### config.mk
export PLATFORM = asap7
export DESIGN_NAME = dm_port_arbiter
export DESIGN_NICKNAME = d
export VERILOG_FILES = /design/src/rtl/dm_arb_pkg.sv /design/src/rtl/dm_port_arbiter_rr_arb2.sv /design/src/rtl/dm_port_arbiter.sv
export SDC_FILE = /design/constraint.sdc
export NUM_CORES = 1
export LEC_CHECK = 0
export ABC_AREA = 1
export BUFFER_PORTS_ARGS = -buffer_cell BUFx2_ASAP7_75t_R
export CORE_ASPECT_RATIO = 0.9
export CORE_MARGIN = 0.5
export CORE_UTILIZATION = 51
export CORNER = TC
export CTS_CLUSTER_DIAMETER = 5
export CTS_CLUSTER_SIZE = 10
export DETAILED_ROUTE_END_ITERATION = 12
export GPL_TIMING_DRIVEN = 0
export PLACE_DENSITY_LB_ADDON = 0.05
export SYNTH_ARGS = -nofsm -noshare
export SYNTH_HDL_FRONTEND = slang
export SYNTH_SLANG_ARGS = --single-unit
### constraint.sdc
# times in ps, capacitances in fF
create_clock -name clk -period 289 [get_ports clk]
set_clock_uncertainty 10 [all_clocks]
set_input_delay 57.8 -clock clk [delete_from_list [all_inputs] [get_ports clk]]
set_output_delay 57.8 -clock clk [all_outputs]
set_load 10 [all_outputs]
### src/rtl/dm_arb_pkg.sv
// rtl/dm_arb_pkg.sv - state encoding, port indices and trace formatting for the DM port arbiter
package dm_arb_pkg;

  typedef enum logic [1:0] {
    IDLE   = 2'd0,
    ACCESS = 2'd1,
    RESP   = 2'd2
  } arb_state_e;

  localparam logic PORT_CPU = 1'b0;
  localparam logic PORT_DBG = 1'b1;

  function automatic string trace_line(input logic [31:0] pc,
                                       input logic [31:0] addr,
                                       input logic [31:0] data);
    return $sformatf("@%h: *%h <= %h", pc, addr, data);
  endfunction

endpackage

### src/rtl/dm_port_arbiter_rr_arb2.sv
// rtl/dm_port_arbiter_rr_arb2.sv - combinational 2-way round-robin picker
module rr_arb2
  import dm_arb_pkg::*;
(
  input  logic [1:0] req,
  input  logic       last_grant,
  output logic       gnt_valid,
  output logic       gnt_id
);

  // On a tie the port that did not win last time goes next.
  always_comb begin
    gnt_valid = |req;
    gnt_id    = PORT_CPU;
    if (req == 2'b11)
      gnt_id = ~last_grant;
    else if (req[PORT_DBG])
      gnt_id = PORT_DBG;
  end

endmodule

### src/rtl/dm_port_arbiter.sv
// rtl/dm_port_arbiter.sv - shares the DM port between CPU MEM stage and debug loader
// Optional write trace enabled by defining DM_ARB_TRACE_EN.
module dm_port_arbiter
  import dm_arb_pkg::*;
#(
  parameter int ADDR_W = 32,
  parameter int DATA_W = 32
) (
  input  logic              clk,
  input  logic              reset,
  input  logic              req0,
  input  logic              we0,
  input  logic [ADDR_W-1:0] addr0,
  input  logic [DATA_W-1:0] wdata0,
  input  logic [3:0]        be0,
  input  logic [31:0]       pc0,
  output logic              ack0,
  output logic [DATA_W-1:0] rdata0,
  input  logic              req1,
  input  logic              we1,
  input  logic [ADDR_W-1:0] addr1,
  input  logic [DATA_W-1:0] wdata1,
  input  logic [3:0]        be1,
  output logic              ack1,
  output logic [DATA_W-1:0] rdata1,
  output logic              mem_we,
  output logic [ADDR_W-1:0] mem_addr,
  output logic [DATA_W-1:0] mem_wdata,
  output logic [3:0]        mem_be,
  input  logic [DATA_W-1:0] mem_rdata
);

  arb_state_e        state, state_nxt;
  logic              last_grant;
  logic              grant_id;
  logic              gnt_valid;
  logic              gnt_id;
  logic              we_q;
  logic [ADDR_W-1:0] addr_q;
  logic [DATA_W-1:0] wdata_q;
  logic [3:0]        be_q;

  rr_arb2 u_rr_arb2 (
    .req        ({req1, req0}),
    .last_grant (last_grant),
    .gnt_valid  (gnt_valid),
    .gnt_id     (gnt_id)
  );

  always_ff @(posedge clk) begin
    if (reset) state <= IDLE;
    else       state <= state_nxt;
  end

  always_comb begin
    state_nxt = IDLE;
    case (state)
      IDLE:    state_nxt = gnt_valid ? ACCESS : IDLE;
      ACCESS:  state_nxt = RESP;
      RESP:    state_nxt = IDLE;
      default: state_nxt = IDLE;
    endcase
  end

  // Reset gates the strobe combinationally so an interrupted write never lands.
  always_comb begin
    mem_we = (state == ACCESS) & we_q & ~reset;
    mem_be = (state == ACCESS) ? be_q : 4'h0;
    ack0   = (state == RESP) && (grant_id == PORT_CPU);
    ack1   = (state == RESP) && (grant_id == PORT_DBG);
  end

  assign mem_addr  = addr_q;
  assign mem_wdata = wdata_q;

  // Fields are latched only on the grant so later port changes cannot disturb the access.
  always_ff @(posedge clk) begin
    if (reset) begin
      grant_id <= PORT_CPU;
      we_q     <= 1'b0;
      addr_q   <= '0;
      wdata_q  <= '0;
      be_q     <= 4'h0;
    end else if (state == IDLE && gnt_valid) begin
      grant_id <= gnt_id;
      if (gnt_id == PORT_DBG) begin
        we_q    <= we1;
        addr_q  <= addr1;
        wdata_q <= wdata1;
        be_q    <= be1;
      end else begin
        we_q    <= we0;
        addr_q  <= addr0;
        wdata_q <= wdata0;
        be_q    <= be0;
      end
    end
  end

  always_ff @(posedge clk) begin
    if (reset)              last_grant <= PORT_DBG;
    else if (state == RESP) last_grant <= grant_id;
  end

  always_ff @(posedge clk) begin
    if (reset) begin
      rdata0 <= '0;
      rdata1 <= '0;
    end else if (state == ACCESS && !we_q) begin
      if (grant_id == PORT_DBG) rdata1 <= mem_rdata;
      else                      rdata0 <= mem_rdata;
    end
  end

`ifdef DM_ARB_TRACE_EN
  logic [31:0] pc_q;

  always_ff @(posedge clk) begin
    if (reset)
      pc_q <= 32'h0;
    else if (state == IDLE && gnt_valid)
      pc_q <= (gnt_id == PORT_CPU) ? pc0 : 32'h0;
    if (!reset && state == ACCESS && we_q)
      $display("%s", trace_line(pc_q, 32'(addr_q), 32'(wdata_q)));
  end
`else
  logic unused_pc;
  assign unused_pc = ^pc0;
`endif

endmodule

Word-level counts from Yosys, hierarchy flattened
Index checks and enable logic that the tools add are counted.
{"block": "totals", "out_inout_bits": 135, "reg_bits": 137, "inputBits": 206, "wordCells": 35}
{"block": "classes", "n_bitwise": 5, "n_eq_ne": 3, "n_reduce_logical": 9, "mux": 9}
{"operator": "$mux W32", "n": 2}
{"operator": "$mux W4", "n": 2}
{"operator": "$eq A2 B2 Y1 const B", "n": 2}
{"operator": "$logic_and A1 B1 Y1", "n": 4}
{"operator": "$mux W1", "n": 4}
{"operator": "$pmux W2 S2", "n": 1}
{"operator": "$reduce_and A2 Y1", "n": 2}
{"operator": "$not A1 Y1", "n": 3}
{"operator": "$and A1 B1 Y1", "n": 2}
{"operator": "$eq A2 B1 Y1 const B", "n": 1}
{"operator": "$logic_not A2 Y1", "n": 1}
{"operator": "$reduce_or A2 Y1", "n": 1}
{"operator": "$logic_not A1 Y1", "n": 1}

Longest topological paths before layout
Gate-level depths: netlist (run 1).
{"block": "depth", "ltp_word": 3, "mapped_depth": 8, "mapped_depth_nobuf": 5}

Cells and area by module
From an unflattened synthesis (run 1), not the netlist that was laid out.
{"block": "unflattened", "cells_unflattened": 837, "hier_area_um2": 111.683}
{"module": "dm_port_arbiter", "cells_per_inst": 834, "seq_area_each_um2": 39.949, "area_each_um2": 111.420, "instances": 1}
{"module": "rr_arb2", "cells_per_inst": 3, "seq_area_each_um2": 0.000, "area_each_um2": 0.262, "instances": 1}

Worst setup path after synthesis (run 1)
Ideal clock, no wire load.
{"block": "synth_timing", "path_type": "register -> output", "startpoint": "register grant_id", "endpoint": "output port ack0", "t_required_ps": 221.2, "path_buffers": 3, "path_stages_with_launch": 5, "slack_ps": 2.3, "arrival_time_ps": 218.9, "cell_sequence": "DFFHQNx1 BUFx2 BUFx2 BUFx2 AND3x1"}
{"block": "synth_between", "elab_chain_len": 2}
{"item": "start: declaration", "line": "dm_port_arbiter.sv:35", "source": "logic grant_id;"}
{"item": "start signal: assignment", "line": "dm_port_arbiter.sv:85", "source": "grant_id <= gnt_id;"}
{"item": "$not A1 Y1 (no line)"}
{"item": "$logic_and A1 B1 Y1", "line": "dm_port_arbiter.sv:69", "source": "ack0 = (state == RESP) && (grant_id == PORT_CPU);"}
{"item": "end: declaration", "line": "dm_port_arbiter.sv:17", "source": "output logic ack0,"}
Every way passes these cells.

Worst setup path in the final report (run 1)
{"block": "layout_timing", "startpoint": "register state[1]", "endpoint": "output port mem_be[3]"}
{"block": "layout_between", "elab_chain_len": 2}
{"item": "start: declaration", "line": "dm_port_arbiter.sv:33", "source": "arb_state_e state, state_nxt;"}
{"item": "start signal: assignment", "line": "dm_port_arbiter.sv:52", "source": "else state <= state_nxt;"}
{"item": "$eq A2 B1 Y1", "line": "dm_port_arbiter.sv:68", "source": "mem_be = (state == ACCESS) ? be_q : 4'h0;"}
{"item": "$mux W4", "line": "dm_port_arbiter.sv:68"}
{"item": "end: declaration", "line": "dm_port_arbiter.sv:29", "source": "output logic [3:0] mem_be,"}
Every way passes these cells.

==> metrics.txt, run 1 <==
placed cell areas=141 sq um; Critical Path AT=231 ps; fin util=73.6%; Post-Route WL=2.59 mm; Die Ht=15.3 um; startpoint types=flop; #FFs+latches synth=137; syn_area_per_cell=0.118 sq um; die width=16.9 um; Iteration-0 DRC Markers=76; outcome=finished with violations; H-Tree Depth=4; final cell area excluding filler cells=163 sq um; Fin. Hold Viols=0; Port Buffers=307; total gr overflow=0; YS warnings=1; Synth top area share=34.6%; clock sinks=137; reg2reg path depth=10; largest area contributor in the netlist=DFFHQNx1; WL per Instance=1.62 um; sequential fraction of the synthesis area=34.6%; CTS max path bufs=2; FP Rows=52; root cell of the clock tree=BUFx4; Min-Delay Startpoint=addr1[10]; hpwl dp=1.95 mm; CP Max Fanout=5; hold path cells=5; Rel. slew slack=76.8%; Initial DRT Pass Iterations=5; Leak=140 nW; vias per std cell=5.95; crit-path max cell delay=54 ps; Worst setup EP type=output port; CP top delay family=buffers and inverters; core area=221 sq um; Synth Net Count=1181; FF-to-FF Start=state[1]; ANT nets after route=0; failing checks=setup timing; Power, Total=2.01 mW; CTS tree=done; Cell Pwr Density=12300 nW/um^2; nets@finish=1682; CP dominant cell by count=BUFx6f; fin. max-slew vios=0; via count=9482; RSZ-0062 raised after global routing=true; Cell variety after synth=18; starting density of the core=52.2%; Reg2Reg Setup Slack=9 ps; Tightest Pin Transition=74.2 ps; crit path cell chain=BUFx6f > BUFx12f > AND3x1 > BUFx6f; I/O pin cnt=341; Post-Syn Area=115 sq um; Synth Instances=975; critical path class=reg2out; share of cells above drive strength 1=40.3%; Die ar.=258 sq um; hold path endpoint=mem_addr[10]; first-pass GRT wire length=4.15 mm; most frequent cells in the layout=BUFx2, INVx1, OAI21x1; CP max-delay cell=DFFHQNx1; Skew-Pair Late Insertion Delay=83 ps; GRT Total Usage=12.5%; DRC Markers=0; Layout area overhead=41.1%; Synth area leaders=DFFHQNx1, OAI21x1, AOI21x1; pin count of the biggest net entering global routing=19; Levels on crit path=4; Final min period=299 ps; commonest non-fill, non-tap cell in the layout=BUFx2; worst r2r dst=mem_wdata[3]; number of global-route vias before repair=9223; VDD IR max=7.48 mV; hold slack=1.79 ps; final setup fails=7; critical path data required time=221 ps; Worst Path Buf+Inv=3; clock slew at reported path FFs=15 ps; Achievable Freq=3.35 GHz; Num CTS Buffers=17; Inserted Diodes=0; PnR worst setup slack=-9.77 ps; worst min path class=in2reg; pre-CTS setup slack=-12.4 ps; max_cap viols=0; part of the cycle the worst path needs=103%; gpl congestion=0.569
-- report_power, final --
part	switching (mW)	internal, mW
Combinational	0.452	0.216
Clock	0.262	0.437
Sequential	0.0125	0.628
-- kinds of logic after synthesis --
kind of cell	count (synthesis)	share of synthesized area [%]
compound gates	339	34.2
buf+inv	350	15.5
flops	137	34.6
simple gates	149	15.7
-- per-layer routing --
layer / wire length [um] / up-vias / track usage (%) / part of all wire, %
M7: 0 / - / 0 / 0
M6: 0 / 0 / 0 / 0
M5: 141 / 2 / 4.24 / 5.4
M4: 304 / 180 / 5.96 / 12
M3: 1230 / 554 / 24.7 / 48
M2: 912 / 4746 / 26.5 / 35
M1: - / 4000 / - / -
-- worst max path at each step --
| stage | startpoint | end |
|---|---|---|
| after floorplan | grant_id | ack0 |
| after global placement | grant_id | ack0 |
| after detailed placement | grant_id | ack0 |
| after CTS | state[1] | mem_be[3] |
| after global routing | state[1] | mem_we |
| final | state[1] | mem_be[3] |
-- synthesized netlist by cell type --
library cell	n
INVx1	274
OAI21x1	204
DFFHQNx1	137
AOI21x1	135
NAND2x1	69
NAND3x1	64
BUFx2	54
BUFx3	17
AND3x1	8
BUFx4f	3
NAND2x2	2
NOR2x1	2
AND2x2	1
INVx2	1
INVx3	1
NOR2x2	1
NOR3x2	1
OR3x1	1
-- area by class of cell --
class,count,area [sq um]
Fill cell,1211,58.5
Multi-Input combinational cell,488,57.8
Sequential cell,137,39.9
Timing Repair Buffer,483,36.1
Inverter,276,12.2
Buffer,73,6.31
Clock buffer,23,5.63
Tap cell,104,3.03
Clock inverter,9,1.78
-- stage by stage --
stage,std cells,setup TNS [ps]
finish,1593,-51.9
global route,1593,-113
CTS,1591,-62.4
detailed placement,1386,-21.8
global placement,1386,-20.1
floorplan,975,0
-- timing repair --
item                                    CTS  global route
resized for setup                        43            12
endpoints found under the setup margin    7            51
setup buffers                             9             0
hold buffers                            165             2
pin swaps                                 1             2
endpoints found under the hold margin   132             2
-- flip-flops by register name, indices dropped and copies added, names as in the netlist --
| name | flops |
|---|---|
| rdata1 | 32 |
| state | 2 |
| be_q | 4 |
| mem_wdata | 32 |
| grant_id | 1 |
| rdata0 | 32 |
| last_grant | 1 |
| we_q | 1 |
| mem_addr | 32 |
-- tightest hold or removal path, stage by stage --
cell,delay [ps]
BUFx2,15
INVx1,9
OAI21x1,9
INVx1,9
AOI21x1,9
Note: power is estimated with default switching activity, not from simulation.
==> inputs of run 2 (changes only) <==
--- a/config.mk
+++ b/config.mk
@@ -18,4 +18,6 @@
 export PLACE_DENSITY_LB_ADDON = 0.05
 export SYNTH_ARGS = -nofsm -noshare
 export SYNTH_HDL_FRONTEND = slang
+export SYNTH_HIERARCHICAL = 1
+export SYNTH_MINIMUM_KEEP_SIZE = 0
 export SYNTH_SLANG_ARGS = --single-unit
==> run 2 against run 1 <==
The run still ends with setup timing unresolved. Die area decreased by 3.1%. Non-clock buffer count stayed put. Power is 8.2% lower. Clock-buffer cell count unchanged. Final cell count is 8.8% lower. Via count down 4.9%.
==> metrics.txt, run 2 <==
critical path data required time=221 ps (about the same); FF-to-FF Start=state[1] (unchanged); die width=16.6 um (was 16.9 um); Layout area overhead=40.0% (was 41.1%); fin util=73.0% (was 73.6%); Synth area leaders=DFFHQNx1, AOI21x1, OAI21x1 (was DFFHQNx1, OAI21x1, AOI21x1); largest area contributor in the netlist=DFFHQNx1 (unchanged); Num CTS Buffers=17 (unchanged); Die ar.=250 sq um (was 258 sq um); vias per std cell=6.21 (was 5.95); commonest cells in the netlist=AOI21x1, DFFHQNx1, INVx1, OAI21x1, AND2x2 (was INVx1, OAI21x1, DFFHQNx1, AOI21x1, NAND2x1); I/O pin cnt=341 (unchanged); worst min path class=in2reg (unchanged); Rel. slew slack=67.7% (was 76.8%); sequential fraction of the synthesis area=35.8% (was 34.6%); FP Rows=51 (was 52); startpoint types=flop (unchanged); Die Ht=15.0 um (was 15.3 um); most common cell in the synthesized netlist=AOI21x1 (was INVx1); Post-synth top flop=DFFHQNx1 (unchanged); ANT nets after route=0 (unchanged); Cell variety after synth=19 (was 18); syn_area_per_cell=0.133 sq um (was 0.118 sq um); Fin. Hold Viols=0 (unchanged); hpwl dp=1.89 mm (was 1.95 mm); GRT Total Usage=12.6% (was 12.5%); Non-Filler Instances=1453 (was 1593); clock sinks=137 (unchanged); most frequent cells in the layout=BUFx2, AOI21x1, DFFHQNx1 (was BUFx2, INVx1, OAI21x1); Min-Delay Startpoint=addr1[1] (was addr1[10]); Worst setup EP type=output port (unchanged); WL per Instance=1.77 um (was 1.62 um); clock slew at reported path FFs=15 ps (about the same); final setup fails=7 (unchanged); failing checks=setup timing (unchanged); Post-Route WL=2.57 mm (was 2.59 mm); RSZ-0062 raised after global routing=true (unchanged); Initial DRT Pass Iterations=4 (was 5); Tightest Pin Transition=103 ps (was 74.2 ps); worst r2r dst=rdata1[21] (was mem_wdata[3]); Iteration-0 DRC Markers=101 (was 76); via count=9020 (was 9482); fin. max-slew vios=0 (unchanged); H-Tree Depth=4 (unchanged); PnR worst setup slack=-8.83 ps (was -9.77 ps); hold path cells=4 (was 5); core area=214 sq um (was 221 sq um); Placed Instances=1246 (was 1386); Cell Pwr Density=11800 nW/um^2 (was 12300 nW/um^2); DRC Markers=0 (unchanged); Final min period=298 ps (was 299 ps); Skew-Pair Late Insertion Delay=82 ps (was 83 ps); root cell of the clock tree=BUFx4 (unchanged); outcome=finished with violations (unchanged); VDD IR max=5.97 mV (was 7.48 mV); Reg2Reg Setup Slack=15 ps (was 9 ps); starting density of the core=52.2% (about the same); Synth Instances=837 (was 975); Synth Net Count=1043 (was 1181); CTS max path bufs=2 (unchanged); Achievable Freq=3.36 GHz (was 3.35 GHz); CP Max Fanout=3 (was 5); # fillers=1157 (was 1211); first-pass GRT wire length=4.08 mm (was 4.15 mm); asr flop ratio synth=0% (unchanged); share of cells above drive strength 1=49.7% (was 40.3%); part of the cycle the worst path needs=103% (about the same); pin count of the biggest net entering global routing=19 (unchanged); Post-Syn Area=112 sq um (was 115 sq um); number of global-route vias before repair=8810 (was 9223); total gr overflow=0 (unchanged); gpl congestion=0.547 (was 0.569); nets@finish=1545 (was 1682); Critical path origin=grant_id (was state[1]); Inserted Diodes=0 (unchanged); CTS tree=done (unchanged); commonest non-fill, non-tap cell in the layout=BUFx2 (unchanged); #FFs+latches synth=137 (unchanged); Leak=143 nW (was 140 nW); Synth top area share=35.8% (was 34.6%); critical path class=reg2out (unchanged); reg2reg path depth=8 (was 10); Port Buffers=307 (unchanged); CP Capture Point=ack0 (was mem_be[3]); YS warnings=33 (was 1); max_cap viols=0 (unchanged); Critical Path AT=230 ps (was 231 ps)
[run 2: changes by cell type after synthesis, sizes merged]
| cell | previous run | this run |
|---|---|---|
| NAND2 | 71 | 1 |
| NOR2 | 3 | 1 |
| AND2 | 1 | 70 |
| OA21 | 0 | 1 |
| OR2 | 0 | 1 |
| BUF | 74 | 73 |
| INV | 276 | 140 |
| OAI21 | 204 | 134 |
| AOI21 | 135 | 204 |
| AND3 | 8 | 9 |
[run 2: what timing repair did]
item	in CTS	in global routing
setup buffers	8	1
resized for setup	35	9
endpoints found under the setup margin	7	38
hold buffers	140	29
pin swaps	4	0
gates cloned	0	0
endpoints found under the hold margin	133	29
[run 2: worst min path at each step]
stage / slack, ps / to
6_report: 3 / mem_addr[1]
5_1_grt: -0.5 / mem_addr[17]
2_1_floorplan: 55 / be_q[3]
4_1_cts: 0.02 / mem_addr[5]
3_3_place_gp: 53 / rdata1[0]
3_5_place_dp: 53 / rdata1[15]
[run 2: area by class of cell]
| cell class | count | area [sq um] | area share, % |
|---|---|---|---|
| clock inverter | 8 | 0.714 | 0.457 |
| timing repair buffer | 485 | 36.2 | 23.1 |
| sequential | 137 | 40.0 | 25.6 |
| multi-input combinational | 487 | 57.6 | 36.8 |
| inverter | 140 | 6.30 | 4.03 |
| tap | 102 | 2.97 | 1.90 |
| clock buffer | 23 | 4.43 | 2.84 |
| buffer | 71 | 8.19 | 5.24 |
[run 2: per-stage QoR]
stage | area [sq um] | total power [mW] | setup TNS (ps) | worst slack, ps | hold WS (ps)
2_1_floorplan | 112 | 1.12 | 0 | 2.32 | 55.1
3_3_place_gp | 137 | 1.25 | -559 | -11.1 | 52.7
3_5_place_dp | 137 | 1.25 | -601 | -11.8 | 53.1
4_1_cts | 154 | 1.84 | -52.8 | -9.75 | 0.0157
5_1_grt | 156 | 1.89 | -107 | -17.6 | -0.517
6_report | 156 | 1.84 | -38.8 | -8.83 | 3.29
[run 2: worst max-delay path: stages, from the launching register on]
cell and delay (ps):
DFFHQNx1 69, BUFx12f 25, AND3x1 27, BUFx6f 24
[run 2: logic make-up after synthesis]
logic type             share of synthesized area, %
AOI/OAI and AO/OA                              35.4
and+or+nand+nor                                16.1
DFF                                            35.8
buffers and inverters                          12.8
[run 2: power by group]
part           internal (mW)  total, mW  switching [mW]
clock                  0.329      0.563           0.234
sequential             0.629      0.643          0.0132
combinational          0.216      0.639           0.423
total                   1.17       1.84           0.670
[run 2: metal layers]
layer	track usage (%)	routed length (um)	vias up
M6	0	0	0
M5	4.03	124	2
M1	-	-	3725
M2	26.7	942	4555
M4	6.01	275	195
M3	24.7	1230	543
M7	0	0	-
==> inputs of run 3 (changes only) <==
--- a/config.mk
+++ b/config.mk
@@ -8,7 +8,6 @@
 export ABC_AREA = 1
 export BUFFER_PORTS_ARGS = -buffer_cell BUFx2_ASAP7_75t_R
 export CORE_ASPECT_RATIO = 0.9
-export CORE_MARGIN = 0.5
 export CORE_UTILIZATION = 51
 export CORNER = TC
 export CTS_CLUSTER_DIAMETER = 5
@@ -16,6 +15,7 @@
 export DETAILED_ROUTE_END_ITERATION = 12
 export GPL_TIMING_DRIVEN = 0
 export PLACE_DENSITY_LB_ADDON = 0.05
+export SETUP_SLACK_MARGIN = 20.0
 export SYNTH_ARGS = -nofsm -noshare
 export SYNTH_HDL_FRONTEND = slang
 export SYNTH_HIERARCHICAL = 1
==> run 3 against run 2 <==
Fmax fell by 2.6%. Largest cell class unchanged. Critical path depth rose by 2. The flow still finishes with violations (setup timing). Via count rose by 3.1%. Sequential cell count did not move. Wire length rose by 9.3%.
==> metrics.txt, run 3 (synthesis gave the netlist of run 2 again) <==
outcome=finished with violations (unchanged); failing checks=setup timing (unchanged); startpoint types=flop (unchanged); clock sinks=137 (unchanged); WL per Instance=1.90 um (was 1.77 um); Leak=150 nW (was 143 nW); critical path class=reg2out (unchanged); Num CTS Buffers=17 (unchanged); Critical Path AT=238 ps (was 230 ps); nets@finish=1572 (was 1545); pin count of the biggest net entering global routing=17 (was 19); core area=214 sq um (unchanged); CP max-delay cell=DFFHQNx1 (unchanged); setup TNS=-68.3 ps (was -38.8 ps); Port Buffers=307 (unchanged); GRT Total Usage=12.0% (was 12.6%); share of cells above drive strength 1=50.7% (was 49.7%); Placed Instances=1246 (unchanged); # fillers=1123 (was 1157); placed cell areas=137 sq um (about the same); CP Max Fanout=3 (unchanged); hpwl dp=2.04 mm (was 1.89 mm); fin util=75.2% (was 73.0%); CTS max path bufs=2 (unchanged); Inserted Diodes=0 (unchanged); max_cap viols=0 (unchanged); Die Ht=16.0 um (was 15.0 um); CP dominant cell by count=BUFx12f; commonest non-fill, non-tap cell in the layout=BUFx2 (unchanged); root cell of the clock tree=BUFx4 (unchanged); RSZ-0062 raised after global routing=true (unchanged); most frequent cells in the layout=BUFx2, AOI21x1, DFFHQNx1 (unchanged); vias per std cell=6.28 (was 6.21); Achievable Freq=3.27 GHz (was 3.36 GHz); total gr overflow=0 (unchanged); crit-path max cell delay=49 ps (was 69 ps); Tightest Pin Transition=101 ps (was 103 ps); CTS tree=done (unchanged); fin. max-slew vios=0 (unchanged); critical path data required time=221 ps (about the same); Initial DRT Pass Iterations=4 (unchanged); starting density of the core=52.2% (unchanged); PnR worst setup slack=-16.7 ps (was -8.83 ps); final setup fails=7 (unchanged); I/O pin cnt=341 (unchanged); worst r2r dst=grant_id (was rdata1[21]); Post-Route WL=2.81 mm (was 2.57 mm); crit path cell chain=BUFx3 > BUFx6f > BUFx12f > AND3x4 > BUFx12f (was BUFx12f > AND3x1 > BUFx6f); worst min path class=in2reg (unchanged); via count=9298 (was 9020); Layout area overhead=44.2% (was 40.0%); Cell Pwr Density=12500 nW/um^2 (was 11800 nW/um^2); Skew-Pair Late Insertion Delay=84 ps (was 82 ps); H-Tree Depth=4 (unchanged); Iteration-0 DRC Markers=95 (was 101); Fin. Hold Viols=0 (unchanged); gpl congestion=0.554 (was 0.547); Worst setup EP type=output port (unchanged); Critical path origin=grant_id (unchanged); FF-to-FF Start=state[1] (unchanged); number of global-route vias before repair=9051 (was 8810); die width=17.6 um (was 16.6 um); Non-Filler Instances=1481 (was 1453); reg2reg path depth=7 (was 8); Reg2Reg Setup Slack=28 ps (was 15 ps); part of the cycle the worst path needs=106% (was 103%); Die ar.=282 sq um (was 250 sq um); CP Capture Point=ack0 (unchanged); clock slew at reported path FFs=16 ps (was 15 ps); hold slack=3.75 ps (was 3.29 ps); ANT nets after route=0 (unchanged); Final min period=306 ps (was 298 ps); Rel. slew slack=68.4% (was 67.7%); final cell area excluding filler cells=161 sq um (was 156 sq um); VDD IR max=7.10 mV (was 5.97 mV); DRC Markers=0 (unchanged); FP Rows=51 (unchanged); first-pass GRT wire length=4.35 mm (was 4.08 mm)
[run 3: changes by cell type in the layout (fill, tap and decap cells not counted), moves of 3 or more]
cell / previous run / this run
BUFx3: 26 / 59
BUFx4f: 0 / 8
BUFx6f: 11 / 14
INVx3: 4 / 1
BUFx2: 508 / 491
BUFx24: 1 / 5
[run 3: power by group]
| part | internal [mW] | switching (mW) | total (mW) |
|---|---|---|---|
| sequential | 0.629 | 0.0125 | 0.641 |
| combinational | 0.230 | 0.429 | 0.659 |
| clock | 0.457 | 0.250 | 0.707 |
[run 3: routing by layer]
metal / wire length (um) / GRT usage (%) / up-vias
M1: - / - / 3780
M2: 954 / 24.3 / 4745
M3: 1320 / 23.3 / 578
M4: 327 / 5.99 / 195
M5: 211 / 5.58 / 0
M6: 0 / 0 / 0
M7: 0 / 0 / -
[run 3: worst max-delay path, delay by kind of cell, from the launching register on]
kind                   cells  cell delay (ps)
flip-flops                 1               49
AND/OR/NAND/NOR            1               26
buffers and inverters      4               76
[run 3: layout make-up]
class / count / area (sq um) / area share (%)
Clock inverter: 6 / 0.831 / 0.516
Multi-Input combinational cell: 487 / 57.6 / 35.8
Timing Repair Buffer: 510 / 38.6 / 24.0
Sequential cell: 137 / 40.0 / 24.8
Tap cell: 102 / 2.97 / 1.85
Clock buffer: 26 / 6.07 / 3.77
Buffer: 73 / 8.69 / 5.40
Inverter: 140 / 6.30 / 3.91
[run 3: repair_timing]
action	CTS	global route
hold buffers	160	24
hold endpoints to repair	133	24
gates resized for setup	46	38
pin swaps	5	6
setup buffers	9	9
gates cloned	0	1
endpoints found under the setup margin	76	119
[run 3: worst min path at each step]
| stage | from | end | slack (ps) | depth (start not counted) |
|---|---|---|---|---|
| detailed placement | rdata1[15] | rdata1[15] | 53 | 3 |
| CTS | addr0[15] | mem_addr[15] | 0.02 | 4 |
| floorplan | be_q[3] | be_q[3] | 55 | 3 |
| global route | wdata0[10] | mem_wdata[10] | 0.03 | 4 |
| finish | wdata0[20] | mem_wdata[20] | 4 | 4 |
| global placement | rdata1[0] | rdata1[0] | 53 | 3 |
[run 3: metrics by stage]
stage | total power, mW | setup slack, ps
4_1_cts | 2.00 | -18.3
5_1_grt | 2.06 | -25.6
3_5_place_dp | 1.25 | -16.1
6_report | 2.01 | -16.7
3_3_place_gp | 1.25 | -15.9
2_1_floorplan | 1.12 | 15.3
